This run uses the ASAP7 PDK with modified .lib files. The gates' delay, capacitance and power values were changed, so the results differ from those of the original ASAP7. The other PDK files (.lef, .gds, wire RC) are unchanged.

### src/rtl/viewport_pkg.sv
// rtl/viewport_pkg.sv - frame states, key indices and saturating arithmetic for viewport_ctrl
package viewport_pkg;

  typedef enum logic [1:0] {
    ACTIVE = 2'd0,
    UPDATE = 2'd1,
    BLANK  = 2'd2
  } frame_state_e;

  localparam int K_UP     = 0;
  localparam int K_DOWN   = 1;
  localparam int K_LEFT   = 2;
  localparam int K_RIGHT  = 3;
  localparam int K_ZIN    = 4;
  localparam int K_ZOUT   = 5;
  localparam int NUM_KEYS = 6;

  // Wide enough that val + delta never overflows before the clamp is applied.
  function automatic logic [31:0] sat_addsub(
    input logic [31:0] val,
    input logic [31:0] delta,
    input logic        sub,
    input logic [31:0] max_val
  );
    logic [31:0] res;
    if (sub) begin
      res = (val > delta) ? (val - delta) : 32'd0;
    end else begin
      res = val + delta;
      if (res > max_val) res = max_val;
    end
    return res;
  endfunction

endpackage

### src/rtl/key_repeat.sv
// rtl/key_repeat.sv - per-key frame-rate auto-repeat: fire on first held frame,
// pause, then fire every frame once the held count saturates at REPEAT_DELAY.
module key_repeat #(
  parameter int REPEAT_DELAY = 8
) (
  input  logic CLK,
  input  logic RST,
  input  logic key_n,
  input  logic frame_tick,
  output logic fire
);

  localparam int CW = (REPEAT_DELAY > 0) ? $clog2(REPEAT_DELAY + 1) : 1;
  localparam logic [CW-1:0] DELAY = CW'(REPEAT_DELAY);

  logic [CW-1:0] held_cnt;

  assign fire = frame_tick && !key_n && ((held_cnt == '0) || (held_cnt == DELAY));

  always_ff @(posedge CLK) begin
    if (RST) begin
      held_cnt <= '0;
    end else if (frame_tick) begin
      if (key_n) begin
        held_cnt <= '0;
      end else if (held_cnt != DELAY) begin
        held_cnt <= held_cnt + 1'b1;
      end
    end
  end

endmodule

### src/rtl/viewport_ctrl.sv
// rtl/viewport_ctrl.sv - pan/zoom viewport between sync generator and pixel generator;
// origin and zoom move once per vertical blank, colour is registered with blanking.
module viewport_ctrl
  import viewport_pkg::*;
#(
  parameter int COORD_W      = 10,
  parameter int COLOR_BITS   = 1,
  parameter int STEP         = 2,
  parameter int X_INIT       = 300,
  parameter int Y_INIT       = 200,
  parameter int X_MAX        = 639,
  parameter int Y_MAX        = 479,
  parameter int ZOOM_MAX     = 3,
  parameter int REPEAT_DELAY = 8
) (
  input  logic                               CLK,
  input  logic                               RST,
  input  logic [COORD_W-1:0]                 row,
  input  logic [COORD_W-1:0]                 col,
  input  logic                               vnotactive,
  input  logic                               up,
  input  logic                               down,
  input  logic                               left,
  input  logic                               right,
  input  logic                               zoom_in,
  input  logic                               zoom_out,
  input  logic [3*COLOR_BITS-1:0]            pix_in,
  output logic [COORD_W-1:0]                 map_x,
  output logic [COORD_W-1:0]                 map_y,
  output logic [COORD_W-1:0]                 originX,
  output logic [COORD_W-1:0]                 originY,
  output logic [$clog2(ZOOM_MAX+1)-1:0]      zoom,
  output logic [COLOR_BITS-1:0]              red,
  output logic [COLOR_BITS-1:0]              green,
  output logic [COLOR_BITS-1:0]              blue
);

  localparam int ZW = $clog2(ZOOM_MAX + 1);
  localparam logic [ZW-1:0] ZOOM_TOP = ZW'(ZOOM_MAX);

  frame_state_e          state;
  logic                  frame_tick;
  logic [NUM_KEYS-1:0]   key_n;
  logic [NUM_KEYS-1:0]   fire;
  logic [31:0]           pan_step;
  logic [COORD_W-1:0]    next_x;
  logic [COORD_W-1:0]    next_y;
  logic [ZW-1:0]         next_zoom;

  // One UPDATE cycle per blanking interval, however long vnotactive stays high.
  always_ff @(posedge CLK) begin
    if (RST) begin
      state <= ACTIVE;
    end else begin
      case (state)
        ACTIVE:  if (vnotactive) state <= UPDATE;
        UPDATE:  state <= BLANK;
        BLANK:   if (!vnotactive) state <= ACTIVE;
        default: state <= ACTIVE;
      endcase
    end
  end

  assign frame_tick = (state == UPDATE);

  assign key_n[K_UP]    = up;
  assign key_n[K_DOWN]  = down;
  assign key_n[K_LEFT]  = left;
  assign key_n[K_RIGHT] = right;
  assign key_n[K_ZIN]   = zoom_in;
  assign key_n[K_ZOUT]  = zoom_out;

  for (genvar k = 0; k < NUM_KEYS; k++) begin : g_key
    key_repeat #(
      .REPEAT_DELAY(REPEAT_DELAY)
    ) u_key_repeat (
      .CLK       (CLK),
      .RST       (RST),
      .key_n     (key_n[k]),
      .frame_tick(frame_tick),
      .fire      (fire[k])
    );
  end

  // Pan distance scales with the zoom in force before this update.
  assign pan_step = 32'(STEP) << zoom;

  always_comb begin
    next_x    = originX;
    next_y    = originY;
    next_zoom = zoom;

    if (fire[K_UP]) begin
      next_y = COORD_W'(sat_addsub(32'(originY), pan_step, 1'b1, 32'(Y_MAX)));
    end else if (fire[K_DOWN]) begin
      next_y = COORD_W'(sat_addsub(32'(originY), pan_step, 1'b0, 32'(Y_MAX)));
    end

    if (fire[K_LEFT]) begin
      next_x = COORD_W'(sat_addsub(32'(originX), pan_step, 1'b1, 32'(X_MAX)));
    end else if (fire[K_RIGHT]) begin
      next_x = COORD_W'(sat_addsub(32'(originX), pan_step, 1'b0, 32'(X_MAX)));
    end

    if (fire[K_ZIN]) begin
      if (zoom != ZOOM_TOP) next_zoom = zoom + 1'b1;
    end else if (fire[K_ZOUT]) begin
      if (zoom != '0) next_zoom = zoom - 1'b1;
    end
  end

  always_ff @(posedge CLK) begin
    if (RST) begin
      originX <= COORD_W'(X_INIT);
      originY <= COORD_W'(Y_INIT);
      zoom    <= '0;
    end else if (frame_tick) begin
      originX <= next_x;
      originY <= next_y;
      zoom    <= next_zoom;
    end
  end

  always_ff @(posedge CLK) begin
    if (RST) begin
      map_x              <= '0;
      map_y              <= '0;
      {red, green, blue} <= '1;
    end else begin
      map_x              <= originX + (col >> zoom);
      map_y              <= originY + (row >> zoom);
      {red, green, blue} <= vnotactive ? '0 : pix_in;
    end
  end

endmodule

### config.mk
export PLATFORM = asap7
export DESIGN_NAME = viewport_ctrl
export DESIGN_NICKNAME = d
export VERILOG_FILES = /design/src/rtl/viewport_pkg.sv /design/src/rtl/key_repeat.sv /design/src/rtl/viewport_ctrl.sv
export SDC_FILE = /design/constraint.sdc
export NUM_CORES = 1
export LEC_CHECK = 0
export ABC_CLOCK_PERIOD_IN_PS = 1234
export BUFFER_PORTS_ARGS = -buffer_cell BUFx2_ASAP7_75t_R
export CAP_MARGIN = 0
export CORE_ASPECT_RATIO = 2
export CORE_UTILIZATION = 60
export CORNER = TC
export CTS_CLUSTER_SIZE = 20
export DETAILED_ROUTE_END_ITERATION = 8
export GPL_TIMING_DRIVEN = 0
export PLACE_DENSITY = 0.83
export SETUP_SLACK_MARGIN = 50.0
export SYNTH_ARGS = -nofsm -noshare
export SYNTH_HDL_FRONTEND = slang
export SYNTH_SLANG_ARGS = --single-unit
export TC_NLDM_LIB_FILES = /design/modified/asap7sc7p5t_AO_RVT_TT_nldm_211120.lib /design/modified/asap7sc7p5t_INVBUF_RVT_TT_nldm_220122.lib /design/modified/asap7sc7p5t_OA_RVT_TT_nldm_211120.lib /design/modified/asap7sc7p5t_SIMPLE_RVT_TT_nldm_211120.lib /design/modified/asap7sc7p5t_SEQ_RVT_TT_nldm_220123.lib
### constraint.sdc
# times in ps, capacitances in fF
create_clock -name CLK -period 1234 [get_ports CLK]
set_input_delay 246.8 -clock CLK [delete_from_list [all_inputs] [get_ports CLK]]
set_output_delay 246.8 -clock CLK [all_outputs]
set_load 3 [all_outputs]
### asap7_excerpts/config.mk
# Some lines of asap7/config.mk
# A value set with ?= is a default, which the design's own settings replace.
export DONT_USE_CELLS          = *x1p*_ASAP7* *xp*_ASAP7*
export DONT_USE_CELLS          += SDF* ICG*
export IO_PLACER_H             ?= M4
export IO_PLACER_V             ?= M5
export MIN_ROUTING_LAYER       ?= M2
export MIN_CLK_ROUTING_LAYER   ?= M4
export MAX_ROUTING_LAYER       ?= M7
### asap7_excerpts/tech.lef
# Some lines of asap7/lef/asap7_tech_1x_201209.lef
LAYER M2
  TYPE ROUTING ;
  DIRECTION HORIZONTAL ;
  WIDTH 0.018 ;
  PITCH 0.045 0.036 ;
END M2
LAYER M3
  TYPE ROUTING ;
  DIRECTION VERTICAL ;
  PITCH 0.036 ;
  WIDTH 0.018 ;
END M3
LAYER M4
  TYPE ROUTING ;
  DIRECTION HORIZONTAL ;
  PITCH 0.048 ;
  WIDTH 0.024 ;
END M4
LAYER M5
  TYPE ROUTING ;
  DIRECTION VERTICAL ;
  PITCH 0.048 ;
  WIDTH 0.024 ;
END M5
LAYER M6
  TYPE ROUTING ;
  DIRECTION HORIZONTAL ;
  PITCH 0.064 ;
  WIDTH 0.032 ;
END M6
LAYER M7
  TYPE ROUTING ;
  DIRECTION VERTICAL ;
  PITCH 0.064 ;
  WIDTH 0.032 ;
  TYPE ROUTING ;
  DIRECTION VERTICAL ;
END M7
# Some lines of asap7/lef/asap7sc7p5t_28_R_1x_220121a.lef
SITE asap7sc7p5t
  CLASS CORE ;
  SIZE 0.054 BY 0.270 ;
END asap7sc7p5t
### asap7_excerpts/setRC.tcl
# Some lines of asap7/setRC.tcl
# kohm/um and fF/um, for estimates until the routed wires are extracted.
set_layer_rc -layer M2 -resistance 4.62311E-02 -capacitance 1.84542E-01
set_layer_rc -layer M3 -resistance 3.63251E-02 -capacitance 1.53955E-01
set_layer_rc -layer M4 -resistance 2.03083E-02 -capacitance 1.89434E-01
set_layer_rc -layer M5 -resistance 1.93005E-02 -capacitance 1.71593E-01
set_layer_rc -layer M6 -resistance 1.18619E-02 -capacitance 1.76146E-01
set_layer_rc -layer M7 -resistance 1.25311E-02 -capacitance 1.47030E-01
set_wire_rc -signal -resistance 3.23151E-02 -capacitance 1.73323E-01
set_wire_rc -clock -resistance 5.13971E-02 -capacitance 1.44549E-01
### asap7_excerpts/modified/cells.lib
/* modified .lib (not the original values) */
/* An excerpt, not the whole library; the values are the modified ones that the flow read. Cells:
   for some kinds of gate, the type with the most instances after synthesis of run 1. Some cells of
   the worst setup path after synthesis of run 1 are included. Delay tables are given for some arcs
   of that path, cut to the rows and columns near its slews and loads. Where several tables fit an
   arc's edges, the slowest sets its delay; tables that set no delay on this path are left out.
   Further tables are examples, with their first few index points only. All files have the units and
   conditions of the first. Everything else is left out. */
/* /design/modified/asap7sc7p5t_AO_RVT_TT_nldm_211120.lib (modified) */
library (asap7sc7p5t_AO_RVT_TT_nldm_211120) {
  delay_model : table_lookup;
  capacitive_load_unit (1,ff);
  leakage_power_unit : "1pW";
  time_unit : "1ps";
  voltage_unit : "1V";
  input_threshold_pct_fall : 50;
  input_threshold_pct_rise : 50;
  nom_voltage : 0.7;
  output_threshold_pct_fall : 50;
  output_threshold_pct_rise : 50;
  slew_lower_threshold_pct_fall : 10;
  slew_lower_threshold_pct_rise : 10;
  slew_upper_threshold_pct_fall : 90;
  slew_upper_threshold_pct_rise : 90;
  lu_table_template (delay_template_7x7_x1) {
    variable_1 : input_net_transition;
    variable_2 : total_output_net_capacitance;
  }
  power_lut_template (power_template_7x7_x1) {
    variable_1 : input_transition_time;
    variable_2 : total_output_net_capacitance;
  }
  cell (AO21x1_ASAP7_75t_R) {
    area : 0.08748;
    leakage_power () {
      value : 161.373;
    }
    pin (Y) {
      direction : output;
      function : "(A1 * A2) + (B)";
      timing () {
        related_pin : "A1";
        timing_sense : positive_unate;
        timing_type : combinational;
        cell_rise (delay_template_7x7_x1) {
          index_1 ("5, 10, 20");
          index_2 ("0.72, 1.44");
          values ( \
            "12.1165, 14.4947", \
            "12.9216, 15.2986", \
            "14.4005, 16.78" \
          );
        }
      }
      internal_power () {
        related_pin : "B";
        when : "(!A1 * !A2)";
        rise_power (power_template_7x7_x1) {
          index_1 ("5, 10, 20");
          index_2 ("0.72, 1.44");
          values ( \
            "0.11219, 0.11669", \
            "0.107572, 0.111818", \
            "0.103048, 0.106626" \
          );
        }
      }
    }
    pin (A1) {
      direction : input;
      capacitance : 0.700592;
    }
    pin (A2) {
      direction : input;
      capacitance : 0.718225;
    }
    pin (B) {
      direction : input;
      capacitance : 0.719129;
    }
  }
}
/* /design/modified/asap7sc7p5t_INVBUF_RVT_TT_nldm_220122.lib (modified) */
library (asap7sc7p5t_INVBUF_RVT_TT_nldm_211120) {
  lu_table_template (delay_template_7x7_x1) {
    variable_1 : input_net_transition;
    variable_2 : total_output_net_capacitance;
  }
  cell (BUFx2_ASAP7_75t_R) {
    area : 0.0729;
    leakage_power () {
      value : 174.625;
    }
    pin (Y) {
      direction : output;
      function : "A";
      timing () {
        related_pin : "A";
        timing_sense : positive_unate;
        timing_type : combinational;
        cell_rise (delay_template_7x7_x1) {
          index_1 ("5, 10, 20");
          index_2 ("1.44, 2.88");
          values ( \
            "21.2525, 25.4134", \
            "23.4834, 27.5569", \
            "27.5375, 31.6386" \
          );
        }
      }
    }
    pin (A) {
      direction : input;
      capacitance : 0.560993;
    }
  }
  cell (INVx1_ASAP7_75t_R) {
    area : 0.04374;
    leakage_power () {
      value : 67.5296;
    }
    pin (Y) {
      direction : output;
      function : "!A";
      timing () {
        related_pin : "A";
        timing_sense : negative_unate;
        timing_type : combinational;
        cell_rise (delay_template_7x7_x1) {
          index_1 ("5, 10");
          index_2 ("1.44, 2.88, 5.76");
          values ( \
            "11.1206, 17.6003, 30.4824", \
            "13.126, 19.5636, 32.4739" \
          );
        }
      }
    }
    pin (A) {
      direction : input;
      capacitance : 0.60133;
    }
  }
}
/* /design/modified/asap7sc7p5t_OA_RVT_TT_nldm_211120.lib (modified) */
library (asap7sc7p5t_OA_RVT_TT_nldm_211120) {
  lu_table_template (delay_template_7x7_x1) {
    variable_1 : input_net_transition;
    variable_2 : total_output_net_capacitance;
  }
  power_lut_template (power_template_7x7_x1) {
    variable_1 : input_transition_time;
    variable_2 : total_output_net_capacitance;
  }
  cell (OA21x2_ASAP7_75t_R) {
    area : 0.10206;
    leakage_power () {
      value : 119.141;
    }
    pin (Y) {
      direction : output;
      function : "(A1 * B) + (A2 * B)";
      timing () {
        related_pin : "A2";
        timing_sense : positive_unate;
        timing_type : combinational;
        cell_fall (delay_template_7x7_x1) {
          index_1 ("5, 10, 20");
          index_2 ("1.44, 2.88");
          values ( \
            "27.0745, 31.0113", \
            "28.6286, 32.5781", \
            "32.2203, 36.1683" \
          );
        }
      }
      internal_power () {
        related_pin : "B";
        when : "(!A1 * A2)";
        rise_power (power_template_7x7_x1) {
          index_1 ("5, 10, 20");
          index_2 ("1.44, 2.88, 5.76");
          values ( \
            "0.145887, 0.152937, 0.16009", \
            "0.142777, 0.149614, 0.15695", \
            "0.139262, 0.142428, 0.150395" \
          );
        }
      }
    }
    pin (A1) {
      direction : input;
      capacitance : 0.726636;
    }
    pin (A2) {
      direction : input;
      capacitance : 0.766207;
    }
    pin (B) {
      direction : input;
      capacitance : 0.750177;
    }
  }
}
/* /design/modified/asap7sc7p5t_SIMPLE_RVT_TT_nldm_211120.lib (modified) */
library (asap7sc7p5t_SIMPLE_RVT_TT_nldm_211120) {
  lu_table_template (delay_template_7x7_x1) {
    variable_1 : input_net_transition;
    variable_2 : total_output_net_capacitance;
  }
  cell (AND2x2_ASAP7_75t_R) {
    area : 0.08748;
    leakage_power () {
      value : 199.215;
    }
    pin (Y) {
      direction : output;
      function : "(A * B)";
      timing () {
        related_pin : "B";
        timing_sense : positive_unate;
        timing_type : combinational;
        cell_rise (delay_template_7x7_x1) {
          index_1 ("20, 40");
          index_2 ("5.76, 11.52");
          values ( \
            "41.0892, 55.309", \
            "47.4482, 61.6172" \
          );
        }
      }
    }
    pin (A) {
      direction : input;
      capacitance : 0.507492;
    }
    pin (B) {
      direction : input;
      capacitance : 0.552638;
    }
  }
  cell (MAJx2_ASAP7_75t_R) {
    area : 0.13122;
    leakage_power () {
      value : 163.212;
    }
    pin (Y) {
      direction : output;
      function : "(A * B) + (A * C) + (B * C)";
      timing () {
        related_pin : "A";
        timing_sense : positive_unate;
        timing_type : combinational;
        cell_rise (delay_template_7x7_x1) {
          index_1 ("5, 10");
          index_2 ("1.44, 2.88");
          values ( \
            "19.6258, 23.1084", \
            "20.9618, 24.4374" \
          );
        }
      }
    }
    pin (A) {
      direction : input;
      capacitance : 0.525904;
    }
    pin (B) {
      direction : input;
      capacitance : 0.992385;
    }
    pin (C) {
      direction : input;
      capacitance : 0.843929;
    }
  }
  cell (NAND2x1_ASAP7_75t_R) {
    area : 0.08748;
    leakage_power () {
      value : 101.271;
    }
    pin (Y) {
      direction : output;
      function : "(!A) + (!B)";
      timing () {
        related_pin : "A";
        timing_sense : negative_unate;
        timing_type : combinational;
        cell_rise (delay_template_7x7_x1) {
          index_1 ("5, 10, 20");
          index_2 ("0.72, 1.44, 2.88");
          values ( \
            "7.57528, 9.73915, 13.9596", \
            "8.82752, 11.0624, 15.2688", \
            "11.498, 13.6908, 17.9493" \
          );
        }
      }
    }
    pin (A) {
      direction : input;
      capacitance : 1.0991;
    }
    pin (B) {
      direction : input;
      capacitance : 1.09927;
    }
  }
  cell (NOR2x1_ASAP7_75t_R) {
    area : 0.08748;
    leakage_power () {
      value : 105.861;
    }
    pin (Y) {
      direction : output;
      function : "(!A * !B)";
      timing () {
        related_pin : "A";
        timing_sense : negative_unate;
        timing_type : combinational;
        cell_rise (delay_template_7x7_x1) {
          index_1 ("40, 80, 160");
          index_2 ("0.72, 1.44");
          values ( \
            "20.5831, 25.3533", \
            "25.646, 31.971", \
            "31.0906, 39.8938" \
          );
        }
      }
    }
    pin (A) {
      direction : input;
      capacitance : 1.17159;
    }
    pin (B) {
      direction : input;
      capacitance : 1.1901;
    }
  }
  cell (OR3x1_ASAP7_75t_R) {
    area : 0.08748;
    leakage_power () {
      value : 136.325;
    }
    pin (Y) {
      direction : output;
      function : "(A) + (B) + (C)";
      timing () {
        related_pin : "A";
        timing_sense : positive_unate;
        timing_type : combinational;
        cell_rise (delay_template_7x7_x1) {
          index_1 ("5, 10, 20");
          index_2 ("0.72, 1.44, 2.88");
          values ( \
            "12.6395, 15.5467, 21.0717", \
            "14.2314, 17.1332, 22.6668", \
            "16.9626, 19.8714, 25.4112" \
          );
        }
      }
    }
    pin (A) {
      direction : input;
      capacitance : 0.609254;
    }
    pin (B) {
      direction : input;
      capacitance : 0.569654;
    }
    pin (C) {
      direction : input;
      capacitance : 0.569948;
    }
  }
  cell (XNOR2x2_ASAP7_75t_R) {
    area : 0.16038;
    leakage_power () {
      value : 305.133;
    }
    pin (Y) {
      direction : output;
      function : "(A * B) + (!A * !B)";
      timing () {
        related_pin : "B";
        timing_sense : negative_unate;
        timing_type : combinational;
        when : "!A";
        cell_fall (delay_template_7x7_x1) {
          index_1 ("20, 40, 80");
          index_2 ("1.44, 2.88");
          values ( \
            "45.1211, 49.4219", \
            "49.7509, 54.0461", \
            "56.3935, 60.6577" \
          );
        }
      }
    }
    pin (A) {
      direction : input;
      capacitance : 1.12828;
    }
    pin (B) {
      direction : input;
      capacitance : 1.0908;
    }
  }
}
/* /design/modified/asap7sc7p5t_SEQ_RVT_TT_nldm_220123.lib (modified) */
library (asap7sc7p5t_SEQ_RVT_TT_nldm_220123) {
  lu_table_template (delay_template_7x7) {
    variable_1 : input_net_transition;
    variable_2 : total_output_net_capacitance;
  }
  power_lut_template (passive_power_template_7x1) {
    variable_1 : input_transition_time;
  }
  cell (DFFHQNx1_ASAP7_75t_R) {
    area : 0.2916;
    leakage_power () {
      value : 280.279;
    }
    pin (QN) {
      direction : output;
      function : "IQN";
      timing () {
        related_pin : "CLK";
        timing_sense : non_unate;
        timing_type : rising_edge;
        cell_rise (delay_template_7x7) {
          index_1 ("5, 10, 20");
          index_2 ("0.72, 1.44, 2.88");
          values ( \
            "31.4134, 34.6782, 39.9956", \
            "32.5696, 35.8381, 41.1566", \
            "34.7526, 38.0221, 43.34" \
          );
        }
      }
    }
    pin (CLK) {
      direction : input;
      capacitance : 0.602915;
      internal_power () {
        when : "(!D * !QN)";
        fall_power (passive_power_template_7x1) {
          index_1 ("5, 10, 20");
          values ( \
            "0.390209, 0.387875, 0.383864" \
          );
        }
      }
    }
    pin (D) {
      direction : input;
      capacitance : 0.709704;
    }
    ff (IQN,IQNN) {
      clocked_on : "CLK";
      next_state : "!D";
    }
  }
}
(results with the modified .lib)
# Use of the excerpt's cells after synthesis of run 1
# synth_cells_by_type
cell_type,n,area_um2
INVx1,92,4.024
DFFHQNx1,71,20.704
AO21x1,65,5.686
OA21x2,56,5.715
AND2x2,41,3.587
BUFx2,36,2.624
NAND2x1,34,2.974
XNOR2x2,32,5.132
NOR2x1,30,2.624
OR3x1,22,1.925
MAJx2,9,1.181
types not in the excerpt (35),204,25.865
all cells,692,82.042

# Cell delays on the worst setup path before layout of run 1
# Ideal clock, no wire load.
# synth_launch
path_kind,input -> register
input_arrival_ps,246.8
# synth_path_arcs
cell_type,pins,edges,input_slew_ps,load_cap_fF,arc_delay_ps,out_arrival_ps
INVx1,A->Y,fall->rise,0.0,2.94,15.9,262.7
AND4x1,D->Y,rise->rise,31.5,2.86,54.0,316.7
AND2x2,B->Y,rise->rise,39.9,7.45,51.6,368.3
NOR2x1,A->Y,rise->fall,45.8,5.10,45.9,414.2
NOR2x1,A->Y,fall->rise,58.1,1.09,25.7,439.9
XNOR2x2,B->Y,rise->fall,26.2,0.77,44.5,484.4
OA21x2,A2->Y,fall->fall,12.1,1.19,28.7,513.1
NOR2x1,B->Y,fall->rise,12.0,0.71,12.5,525.7
# synth_capture
t_arrival_ps,525.7
t_required_ps,1219.6
path_slack_ps,693.9

(results with the modified .lib)
==> qor.yml, run 1 <==
synth:
  synth_fa_ha_area_share_pct: 2.68
  synth_nets: 729
  yosysTopAreaCellShare_pct: 25.2
  synth_compound_area_share_pct: 31.2
  synth-async-reset-ratio_pct: 0
  yosysSeqAreaShare_pct: 25.2
  syn_avg_cell_area_um2: 0.119
  synth_cell_types: 46
  syn-cell-area_um2: 82.0
  synthSimpleGateAreaFrac_pct: 23.0
  synth_comb_area_leader: "compound AO/OA/AOI/OAI gates"
  synthCells: 692
  synth_top_flop_cell: "DFFHQNx1"
  synth.top_cells.by_area: "DFFHQNx1 (25%), OA21x2 (7.0%), AO21x1 (6.9%)"
  synth_warnings: 1
  synth_xor_area_share_pct: 7.27
  yosysTopAreaCell: "DFFHQNx1"
  synth-seq-cells: 71
clock_tree:
  cts_max_level: 3
  cts-root-buf: "BUFx4"
  cts_tree: "built"
  numCtsBuffers: 9
  cts_setup_buffers: 0
  cts_hold_buf: 0
  cts_resized: 0
  clockBufferDepth: 2
  clock_latency_ps: 86
  cts.sinks: 71
  path_clk_slew_ps: 36
power:
  power_density_nw_per_um2: 1900
  p_leak_nw: 104
  swShare_pct: 38.0
  p_comb_share_pct: 35.7
  peakVddDrop_uv: 906
  power_frac_seq_pct: 29.1
  p_int_w: 0.000110
  clkPwrFrac_pct: 35.2
  switchingPower_w: 0.0000675
worst_hold_path:
  hp-class: "flop to flop"
floorplanning:
  die_h_um: 18.5
  die_x_um: 10.3
  die_area_um2: 190
  rows: 60
  initial_core_util_pct: 61.7
  ioPinCount: 77
  coreArea_um2: 133
critical_path:
  criticalPathCategory: "flop to primary output"
  reg2reg_slack_ps: 771
  worst_setup_path_end_kind: "primary output"
  critPathMaxFanout: 10
  worst_setup_path_start_kind: "flop"
  worst_ep_arrival_time_ps: 380
  cp.required_ps: 987
placed_design:
  place_congestion: 0.579
  port-buffer-count: 76
  dp_hpwl_um: 1470
  place_ws_ps: 625
timing:
  drv_slew: 0
  hold_violations: 0
  finalSetupViolations: 0
  fin_crit_ps: 627
  worst-slew-pin-transition_ps: 96.7
  max_freq_ghz: 1.60
  finalSetupTns_ps: 0
  rsz0062_at_grt: "false"
  fin_ws_ps: 607
  timing.final.crit_share_pct: 50.8
  hold_slack_ps: 45.4
  slew_headroom_pct: 69.8
  clock_skew_ps: 6.95
routing:
  drc_errors: 0
  ant_nets: 0
  wl_per_cell_um: 2.07
  first_pass_iters: 4
  first_iter_violations: 134
  viasPerCell: 7.32
  vias: 6617
  drt-total-wl_um: 1870
global_routing:
  grt_use_total_pct: 11.9
  grt_pass1_wl_um: 2980
  grt_max_degree: 14
  grt_pass1_vias: 6338
  grt_overflow: 0
cells_and_area:
  final_common_cell: "BUFx2"
  area_growth_pct: 14.1
  nets: 816
  drive_above_1_share_pct: 44.3
  mostFrequentLayoutCells: "BUFx2 (112), INVx1 (92), DFFHQNx1 (71)"
  antenna_cells: 0
  finalCoreUtilization_pct: 70.4
outcome:
  status: "completed"
run:
  cap_viol_max_count: 0
synthesized netlist by cell type, drive strengths merged, types with 6 or more instances:
library cell	n
AND2	43
AND3	23
AND4	15
AO21	65
AO211	7
AO22	6
AO221	14
AOI21	18
AOI211	6
BUF	51
DFFHQN	71
INV	94
MAJ	9
NAND2	34
NOR2	32
OA21	56
OA211	24
OAI21	11
OR2	17
OR3	22
OR4	9
XNOR2	34
flip-flops by register name, indices dropped and copies added (netlist names):
register                     count
originY                         10
g_key.u_key_repeat.held_cnt     24
blue                             1
zoom                             2
state                            2
red                              1
originX                         10
map_y                           10
map_x                           10
green                            1
power groups by stage:
stage / logic (W) / clock network, W / registers (W)
floorplan: 0.0000510 / 0 / 0.0000536
global placement: 0.0000622 / 0 / 0.0000538
CTS: 0.0000631 / 0.0000629 / 0.0000518
detailed placement: 0.0000629 / 0 / 0.0000538
global route: 0.0000656 / 0.0000647 / 0.0000519
finish: 0.0000633 / 0.0000625 / 0.0000517
worst max-delay path, cell delays in order, from the launching register on:
cell and delay [ps]:
DFFHQNx1 40, BUFx6f 28, INVx1 28, BUFx6f 40
BUFx3 43, BUFx2 61, BUFx2 48
logic make-up (layout without fill, tap and decap cells):
group                      count (synthesis)  in the layout
AOI/OAI and AO/OA                        222            222
xor gates and xnor gates                  37             37
adders and majority gates                 14             14
buffers and inverters                    145            237
DFF                                       71             71
and+or+nand+nor                          203            203
cell type report:
type	instances	area [um2]
tap	120	3.50
multi-input combinational	476	52.6
clock inverter	5	0.933
timing repair buffer	76	5.54
sequential	71	20.7
clock buffer	11	1.56
inverter	94	4.29
fill	754	39.4
buffer	51	4.43
metrics by stage:
step | power, W | instance area (um2) | instances
floorplan | 0.000105 | 82.0 | 692
global placement | 0.000116 | 91.1 | 888
detailed placement | 0.000117 | 91.1 | 888
CTS | 0.000178 | 93.6 | 904
global route | 0.000182 | 93.6 | 904
finish | 0.000178 | 93.6 | 904
routing by layer:
metal / global-route usage, % / wire [um] / part of all wire (%) / up-vias
M2: 21.7 / 579 / 31 / 3561
M6: 0 / 0 / 0 / 0
M7: 0 / 0 / 0 / -
M1: - / - / - / 2540
M5: 3.90 / 70 / 3.7 / 0
M3: 28.9 / 1070 / 57 / 445
M4: 2.44 / 150 / 8.0 / 71
final timing paths:
path | depth (start not counted) | end | start
max | 6 | zoom[1] | zoom[1]
min | 2 | g_key[1].u_key_repeat.held_cnt[3] | g_key[1].u_key_repeat.held_cnt[3]
max reg2reg | 12 | originY[4] | zoom[1]
min reg2reg | 2 | g_key[1].u_key_repeat.held_cnt[3] | g_key[1].u_key_repeat.held_cnt[3]
Power figures use the tool's default switching activity.
==> run 2, diff against run 1 <==
--- a/config.mk
+++ b/config.mk
@@ -5,16 +5,16 @@
 export SDC_FILE = /design/constraint.sdc
 export NUM_CORES = 1
 export LEC_CHECK = 0
-export ABC_CLOCK_PERIOD_IN_PS = 1234
+export ABC_CLOCK_PERIOD_IN_PS = 526
 export BUFFER_PORTS_ARGS = -buffer_cell BUFx2_ASAP7_75t_R
 export CAP_MARGIN = 0
 export CORE_ASPECT_RATIO = 2
-export CORE_UTILIZATION = 60
+export CORE_UTILIZATION = 54
 export CORNER = TC
 export CTS_CLUSTER_SIZE = 20
 export DETAILED_ROUTE_END_ITERATION = 8
 export GPL_TIMING_DRIVEN = 0
-export PLACE_DENSITY = 0.83
+export PLACE_DENSITY = 0.79
 export SETUP_SLACK_MARGIN = 50.0
 export SYNTH_ARGS = -nofsm -noshare
 export SYNTH_HDL_FRONTEND = slang
==> constraint.sdc (replaced) <==
# times in ps, capacitances in fF
create_clock -name CLK -period 526 [get_ports CLK]
set_input_delay 105.2 -clock CLK [delete_from_list [all_inputs] [get_ports CLK]]
set_output_delay 105.2 -clock CLK [all_outputs]
set_load 3 [all_outputs]
(results with the modified .lib)
==> qor.yml, run 2 (synthesized netlist as in run 1, its figures left out) <==
clock_tree:
  path_clk_slew_ps: 43  # was 36 ps
  cts_max_level: 3  # unchanged
  cts_hold_buf: 0  # unchanged
  clock_latency_ps: 90  # was 86 ps
  numCtsBuffers: 9  # unchanged
  cts_tree: "built"  # unchanged
  cts-root-buf: "BUFx4"  # unchanged
  cts_setup_buffers: 0  # unchanged
  clockBufferDepth: 2  # unchanged
  cts.sinks: 71  # unchanged
routing:
  drt-total-wl_um: 1780  # was 1870 um
  m2_length_um: 602  # was 579 um
  first_pass_iters: 4  # unchanged
  viasPerCell: 7.09  # was 7.32
  wl_per_cell_um: 1.95  # was 2.07 um
  drc_errors: 0  # unchanged
  ant_nets: 0  # unchanged
  vias: 6465  # was 6617
  first_iter_violations: 154  # was 134
  wl_m4_um: 150  # unchanged
  wl_m3_um: 964  # was 1070 um
floorplanning:
  die_area_um2: 208  # was 190 um2
  rows: 64  # was 60
  coreArea_um2: 149  # was 133 um2
  ioPinCount: 77  # unchanged
  die_x_um: 10.7  # was 10.3 um
  die_h_um: 19.4  # was 18.5 um
  initial_core_util_pct: 55.0  # was 61.7%
critical_path:
  cpMaxStageDelayCell: "DFFHQNx1"  # was BUFx2
  cpMostUsedCell: "MAJx2"
  timing.rr.end: "map_y[8]"  # was originY[4]
  reg2reg_from: "zoom[0]"  # was zoom[1]
  crit_cells: 14  # was 6
  critPathMaxFanout: 10  # unchanged
  cp.required_ps: 602  # was 987 ps
  cp_top_family: "buffers and inverters"  # unchanged
  r2r_cells: 14  # was 12
  worst_setup_path_end_kind: "flop"  # was primary output
  reg2reg_slack_ps: 64  # was 771 ps
  crit_chain: "BUFx4f, INVx3, BUFx6f, BUFx4f, AO211x2, AO33x2, AO31x2, FAx1, MAJx2, OA21x2, MAJx2, MAJx2, AND3x1, OA21x2"  # was BUFx6f, INVx1, BUFx6f, BUFx3, BUFx2, BUFx2
  worst_ep_arrival_time_ps: 538  # was 380 ps
  max_stage_delay_ps: 45  # was 61 ps
  criticalPathCategory: "flop to flop"  # was flop to primary output
  worst_setup_path_start_kind: "flop"  # unchanged
  crit_buf_inv: 4  # was 6
cells_and_area:
  mostFrequentLayoutCells: "BUFx2 (111), INVx1 (92), DFFHQNx1 (71)"  # was BUFx2 (112), INVx1 (92), DFFHQNx1 (71)
  fin_cells: 912  # was 904
  top_register: "g_key.u_key_repeat.held_cnt"  # unchanged
  nets: 816  # unchanged
  antenna_cells: 0  # unchanged
  area_growth_pct: 15.3  # was 14.1%
  largest_reg_flops: 24  # unchanged
  finalCoreUtilization_pct: 63.4  # was 70.4%
  drive_above_1_share_pct: 44.3  # unchanged
  final_common_cell: "BUFx2"  # unchanged
power:
  power_density_nw_per_um2: 4420  # was 1900 nW/um2
  peakVddDrop_uv: 1760  # was 906 uV
  switchingPower_w: 0.000169  # was 0.0000675 W
  power_w: 0.000418  # was 0.000178 W
  clkPwrFrac_pct: 35.8  # was 35.2%
  p_int_w: 0.000249  # was 0.000110 W
  p_comb_share_pct: 35.2  # was 35.7%
  power_frac_seq_pct: 29.0  # was 29.1%
  p_leak_nw: 104  # about the same
  swShare_pct: 40.5  # was 38.0%
placed_design:
  post-place-cells: 896  # was 888
  place_congestion: 0.606  # was 0.579
  dp_hpwl_um: 1350  # was 1470 um
  port-buffer-count: 76  # unchanged
timing:
  slew_headroom_pct: 70.4  # was 69.8%
  finalSetupViolations: 0  # unchanged
  rsz0062_at_grt: "false"  # unchanged
  max_freq_ghz: 2.16
  finalSetupTns_ps: 0  # unchanged
  hold_violations: 0  # unchanged
  clock_skew_ps: 8.52  # was 6.95 ps
  timing.final.crit_share_pct: 87.8
  drv_slew: 0  # unchanged
  worst-slew-pin-transition_ps: 94.8  # was 96.7 ps
  fin_crit_ps: 462
global_routing:
  grt_pass1_vias: 5933  # was 6338
  grt_overflow: 0  # unchanged
  grt_max_degree: 16  # was 14
  grt_pass1_wl_um: 2790  # was 2980 um
  grt_use_total_pct: 10.5  # was 11.9%
worst_hold_path:
  worst_hold_path.num_cells: 2  # unchanged
  hold_end: "blue"  # was g_key[1].u_key_repeat.held_cnt[3]
  hold_start: "pix_in[0]"  # was g_key[1].u_key_repeat.held_cnt[3]
  hp-class: "input port to flop"  # was flop to flop
outcome:
  status: "completed"  # unchanged
run:
  cap_viol_max_count: 0  # unchanged
[run 2: cell types whose count changed in the layout (fill, tap and decap cells not counted), sizes merged]
cell	previous run	this run
CKINVDC	2	6
INV	97	94
BUF	138	137
[run 2: per-layer routing]
| metal | share of wire [%] | GRT usage [%] | vias up |
|---|---|---|---|
| M7 | 0 | 0 | - |
| M6 | 0 | 0 | 0 |
| M5 | 3.3 | 3.19 | 0 |
| M4 | 8.4 | 2.17 | 60 |
| M3 | 54 | 23.5 | 393 |
| M2 | 34 | 21.3 | 3474 |
| M1 | - | - | 2538 |
[run 2: stage by stage]
| stage | cell area, um2 | hold WS (ps) | setup WS (ps) |
|---|---|---|---|
| after floorplan | 82.0 | 44.2 | 103 |
| after global placement | 91.3 | 45.0 | 63.9 |
| after detailed placement | 91.3 | 45.3 | 62.3 |
| after CTS | 94.6 | 34.0 | 56.9 |
| after global routing | 94.6 | 31.1 | 51.7 |
| final | 94.6 | 37.3 | 64.1 |
[run 2: layout make-up]
type	instances	area [um2]
well taps	128	3.73
flip-flops and latches	71	20.7
inverters	94	4.29
clock buffers	10	1.24
plain buffers	51	4.48
fillers	815	54.7
multi-input cells	476	52.6
repair buffers	76	5.54
clock inverters	6	2.01
[run 2: worst max path at each step]
| stage | from | slack (ps) | end |
|---|---|---|---|
| floorplan | zoom[1] | 103 | map_y[8] |
| global placement | left | 64 | originX[1] |
| detailed placement | left | 62 | originX[1] |
| CTS | zoom[1] | 57 | zoom[1] |
| global route | zoom[1] | 52 | zoom[1] |
| finish | zoom[0] | 64 | map_y[8] |
[run 2: power groups by stage]
stage | Sequential, W | Clock (W) | Combinational [W]
after floorplan | 0.000126 | 0 | 0.000120
after global placement | 0.000126 | 0 | 0.000146
after detailed placement | 0.000126 | 0 | 0.000147
after CTS | 0.000121 | 0.000151 | 0.000147
after global routing | 0.000122 | 0.000156 | 0.000153
final | 0.000121 | 0.000150 | 0.000147
[run 2: what timing repair did]
| item | 4_1_cts | 5_1_grt |
|---|---|---|
| gates resized for setup | 1 | 1 |
| endpoints found under the setup margin | 1 | 1 |
| pin swaps | 0 | 0 |
==> run 3, diff against run 2 <==
--- a/config.mk
+++ b/config.mk
@@ -6,13 +6,13 @@
 export NUM_CORES = 1
 export LEC_CHECK = 0
 export ABC_CLOCK_PERIOD_IN_PS = 526
-export BUFFER_PORTS_ARGS = -buffer_cell BUFx2_ASAP7_75t_R
 export CAP_MARGIN = 0
 export CORE_ASPECT_RATIO = 2
-export CORE_UTILIZATION = 54
+export CORE_UTILIZATION = 58
 export CORNER = TC
 export CTS_CLUSTER_SIZE = 20
 export DETAILED_ROUTE_END_ITERATION = 8
+export DONT_BUFFER_PORTS = 1
 export GPL_TIMING_DRIVEN = 0
 export PLACE_DENSITY = 0.79
 export SETUP_SLACK_MARGIN = 50.0
(results with the modified .lib)
==> qor.yml, run 3 (synthesized netlist as in run 1, its figures left out) <==
outcome:
  status: "completed"  # unchanged
timing:
  finalSetupViolations: 0  # unchanged
  timing.final.crit_share_pct: 88.6  # was 87.8%
  finalSetupTns_ps: 0  # unchanged
  hold_violations: 0  # unchanged
  fin_crit_ps: 466  # was 462 ps
  slew_headroom_pct: 69.5  # was 70.4%
  clock_skew_ps: 6.71  # was 8.52 ps
  worst-slew-pin-transition_ps: 97.7  # was 94.8 ps
  fin_ws_ps: 60.1  # was 64.1 ps
  rsz0062_at_grt: "false"  # unchanged
  drv_slew: 0  # unchanged
  max_freq_ghz: 2.15  # was 2.16 GHz
critical_path:
  cp.required_ps: 611  # was 602 ps
  criticalPathCategory: "flop to flop"  # unchanged
  r2r_cells: 12  # was 14
  cpMaxStageDelayCell: "BUFx2"  # was DFFHQNx1
  worst_setup_path_end_kind: "flop"  # unchanged
  worst_ep_arrival_time_ps: 551  # was 538 ps
  crit_chain: "BUFx6f, INVx1, BUFx6f, BUFx3, BUFx2, NAND2x1, FAx1, XNOR2x2, XNOR2x2, AO22x1, OR3x1, OA211x2"  # was BUFx4f, INVx3, BUFx6f, BUFx4f, AO211x2, AO33x2, AO31x2, FAx1, MAJx2, OA21x2, MAJx2, MAJx2, AND3x1, OA21x2
  max_stage_delay_ps: 67  # was 45 ps
  critPathMaxFanout: 10  # unchanged
  worst_setup_path_start_kind: "flop"  # unchanged
run:
  cap_viol_max_count: 0  # unchanged
clock_tree:
  cts_tree: "built"  # unchanged
  cts_resized: 0  # was 1
  numCtsBuffers: 9  # unchanged
  cts_max_level: 3  # unchanged
  clockBufferDepth: 2  # unchanged
  path_clk_slew_ps: 36  # was 43 ps
  cts-root-buf: "BUFx4"  # unchanged
  clock_latency_ps: 85  # was 90 ps
  cts.sinks: 71  # unchanged
  cts_hold_buf: 0  # unchanged
  cts_setup_buffers: 0  # unchanged
global_routing:
  grt_use_total_pct: 11.7  # was 10.5%
  grt_overflow: 0  # unchanged
  grt_pass1_wl_um: 2940  # was 2790 um
  grt_max_degree: 13  # was 16
  grt_pass1_vias: 6034  # was 5933
cells_and_area:
  final_common_cell: "INVx1"  # was BUFx2
  drive_above_1_share_pct: 38.3  # was 44.3%
  seq_area_um2: 20.7  # unchanged
  top_register: "g_key.u_key_repeat.held_cnt"  # unchanged
  largest_reg_flops: 24  # unchanged
  fillers: 756  # was 815
  design_area_um2: 87.1  # was 94.6 um2
  nets: 740  # was 816
  finalCoreUtilization_pct: 63.2  # was 63.4%
  fin_cells: 830  # was 912
  mostFrequentLayoutCells: "INVx1 (92), DFFHQNx1 (71), AO21x1 (65)"  # was BUFx2 (111), INVx1 (92), DFFHQNx1 (71)
  multi_input_area_um2: 52.6  # unchanged
  area_growth_pct: 6.15  # was 15.3%
  antenna_cells: 0  # unchanged
floorplanning:
  die_x_um: 10.4  # was 10.7 um
  die_area_um2: 196  # was 208 um2
  ioPinCount: 77  # unchanged
  die_h_um: 18.8  # was 19.4 um
  rows: 61  # was 64
  initial_core_util_pct: 59.5  # was 55.0%
  coreArea_um2: 138  # was 149 um2
placed_design:
  place_congestion: 0.580  # was 0.606
  place_ws_ps: 64.6  # was 62.3 ps
  dpl_cell_area_um2: 85.6  # was 91.3 um2
  dp_hpwl_um: 1530  # was 1350 um
  port-buffer-count: 0  # was 76
  post-place-cells: 814  # was 896
power:
  peakVddDrop_uv: 1390  # was 1760 uV
  p_leak_nw: 94.0  # was 104 nW
  power_density_nw_per_um2: 4210  # was 4420 nW/um2
routing:
  wl_per_cell_um: 2.28  # was 1.95 um
  drt-total-wl_um: 1890  # was 1780 um
  wl_m3_um: 1080  # was 964 um
  viasPerCell: 7.42  # was 7.09
  vias: 6156  # was 6465
  wl_m4_um: 176  # was 150 um
  first_pass_iters: 4  # unchanged
  ant_nets: 0  # unchanged
  drc_errors: 0  # unchanged
  m2_length_um: 513  # was 602 um
  first_iter_violations: 188  # was 154
worst_hold_path:
  hp-class: "input port to flop"  # unchanged
  worst_hold_path.num_cells: 1  # was 2
-- run 3: changes by cell type in the layout (fill, tap and decap cells not counted), sizes merged --
cell and change:
BUF -77, INV +7, CKINVDC -6
-- run 3: report_power, final --
group | switching (W) | total, W | internal, W
combinational | 0.0000724 | 0.000132 | 0.0000592
sequential | 0.00000409 | 0.000121 | 0.000117
clock | 0.0000723 | 0.000114 | 0.0000414
total | 0.000149 | 0.000367 | 0.000218
-- run 3: path summary, 6_finish.rpt --
kind | slack (ps) | from | endpoint
max reg2reg | 60 | zoom[1] | originY[4]
min reg2reg | 45 | g_key[1].u_key_repeat.held_cnt[3] | g_key[1].u_key_repeat.held_cnt[3]
max | 60 | zoom[1] | originY[4]
min | 20 | pix_in[0] | blue
-- run 3: metrics by stage --
stage / hold WS [ps] / total power (W)
CTS: 18.5 / 0.000367
finish: 20.1 / 0.000367
floorplan: 44.2 / 0.000245
global placement: 45.0 / 0.000256
global route: 14.2 / 0.000377
detailed placement: 45.4 / 0.000258
-- run 3: layer usage --
layer / up-vias / share of wire (%) / GRT usage [%]
M6: 0 / 0 / 0
M4: 97 / 9.3 / 4.11
M1: 2388 / - / -
M2: 3281 / 27 / 18.5
M5: 0 / 6.3 / 5.28
M7: - / 0 / 0
M3: 390 / 57 / 28.3
-- run 3: layout make-up --
cell class                 instances  area share, %
buffer                            51           5.09
sequential                        71           23.8
tap                              122           4.09
clock inverter                     7          0.653
multi-input combinational        476           60.4
inverter                          94           4.92
clock buffer                       9           1.05
-- run 3: worst max-delay path: cells and delay by family (launching register included) --
kind	cells	cell delay [ps]
adder cells (fa/ha/maj)	1	27
buffers and inverters	5	205
XOR/XNOR	2	79
AO/OA/AOI/OAI	2	60
flip-flops	1	40
AND/OR/NAND/NOR	2	45
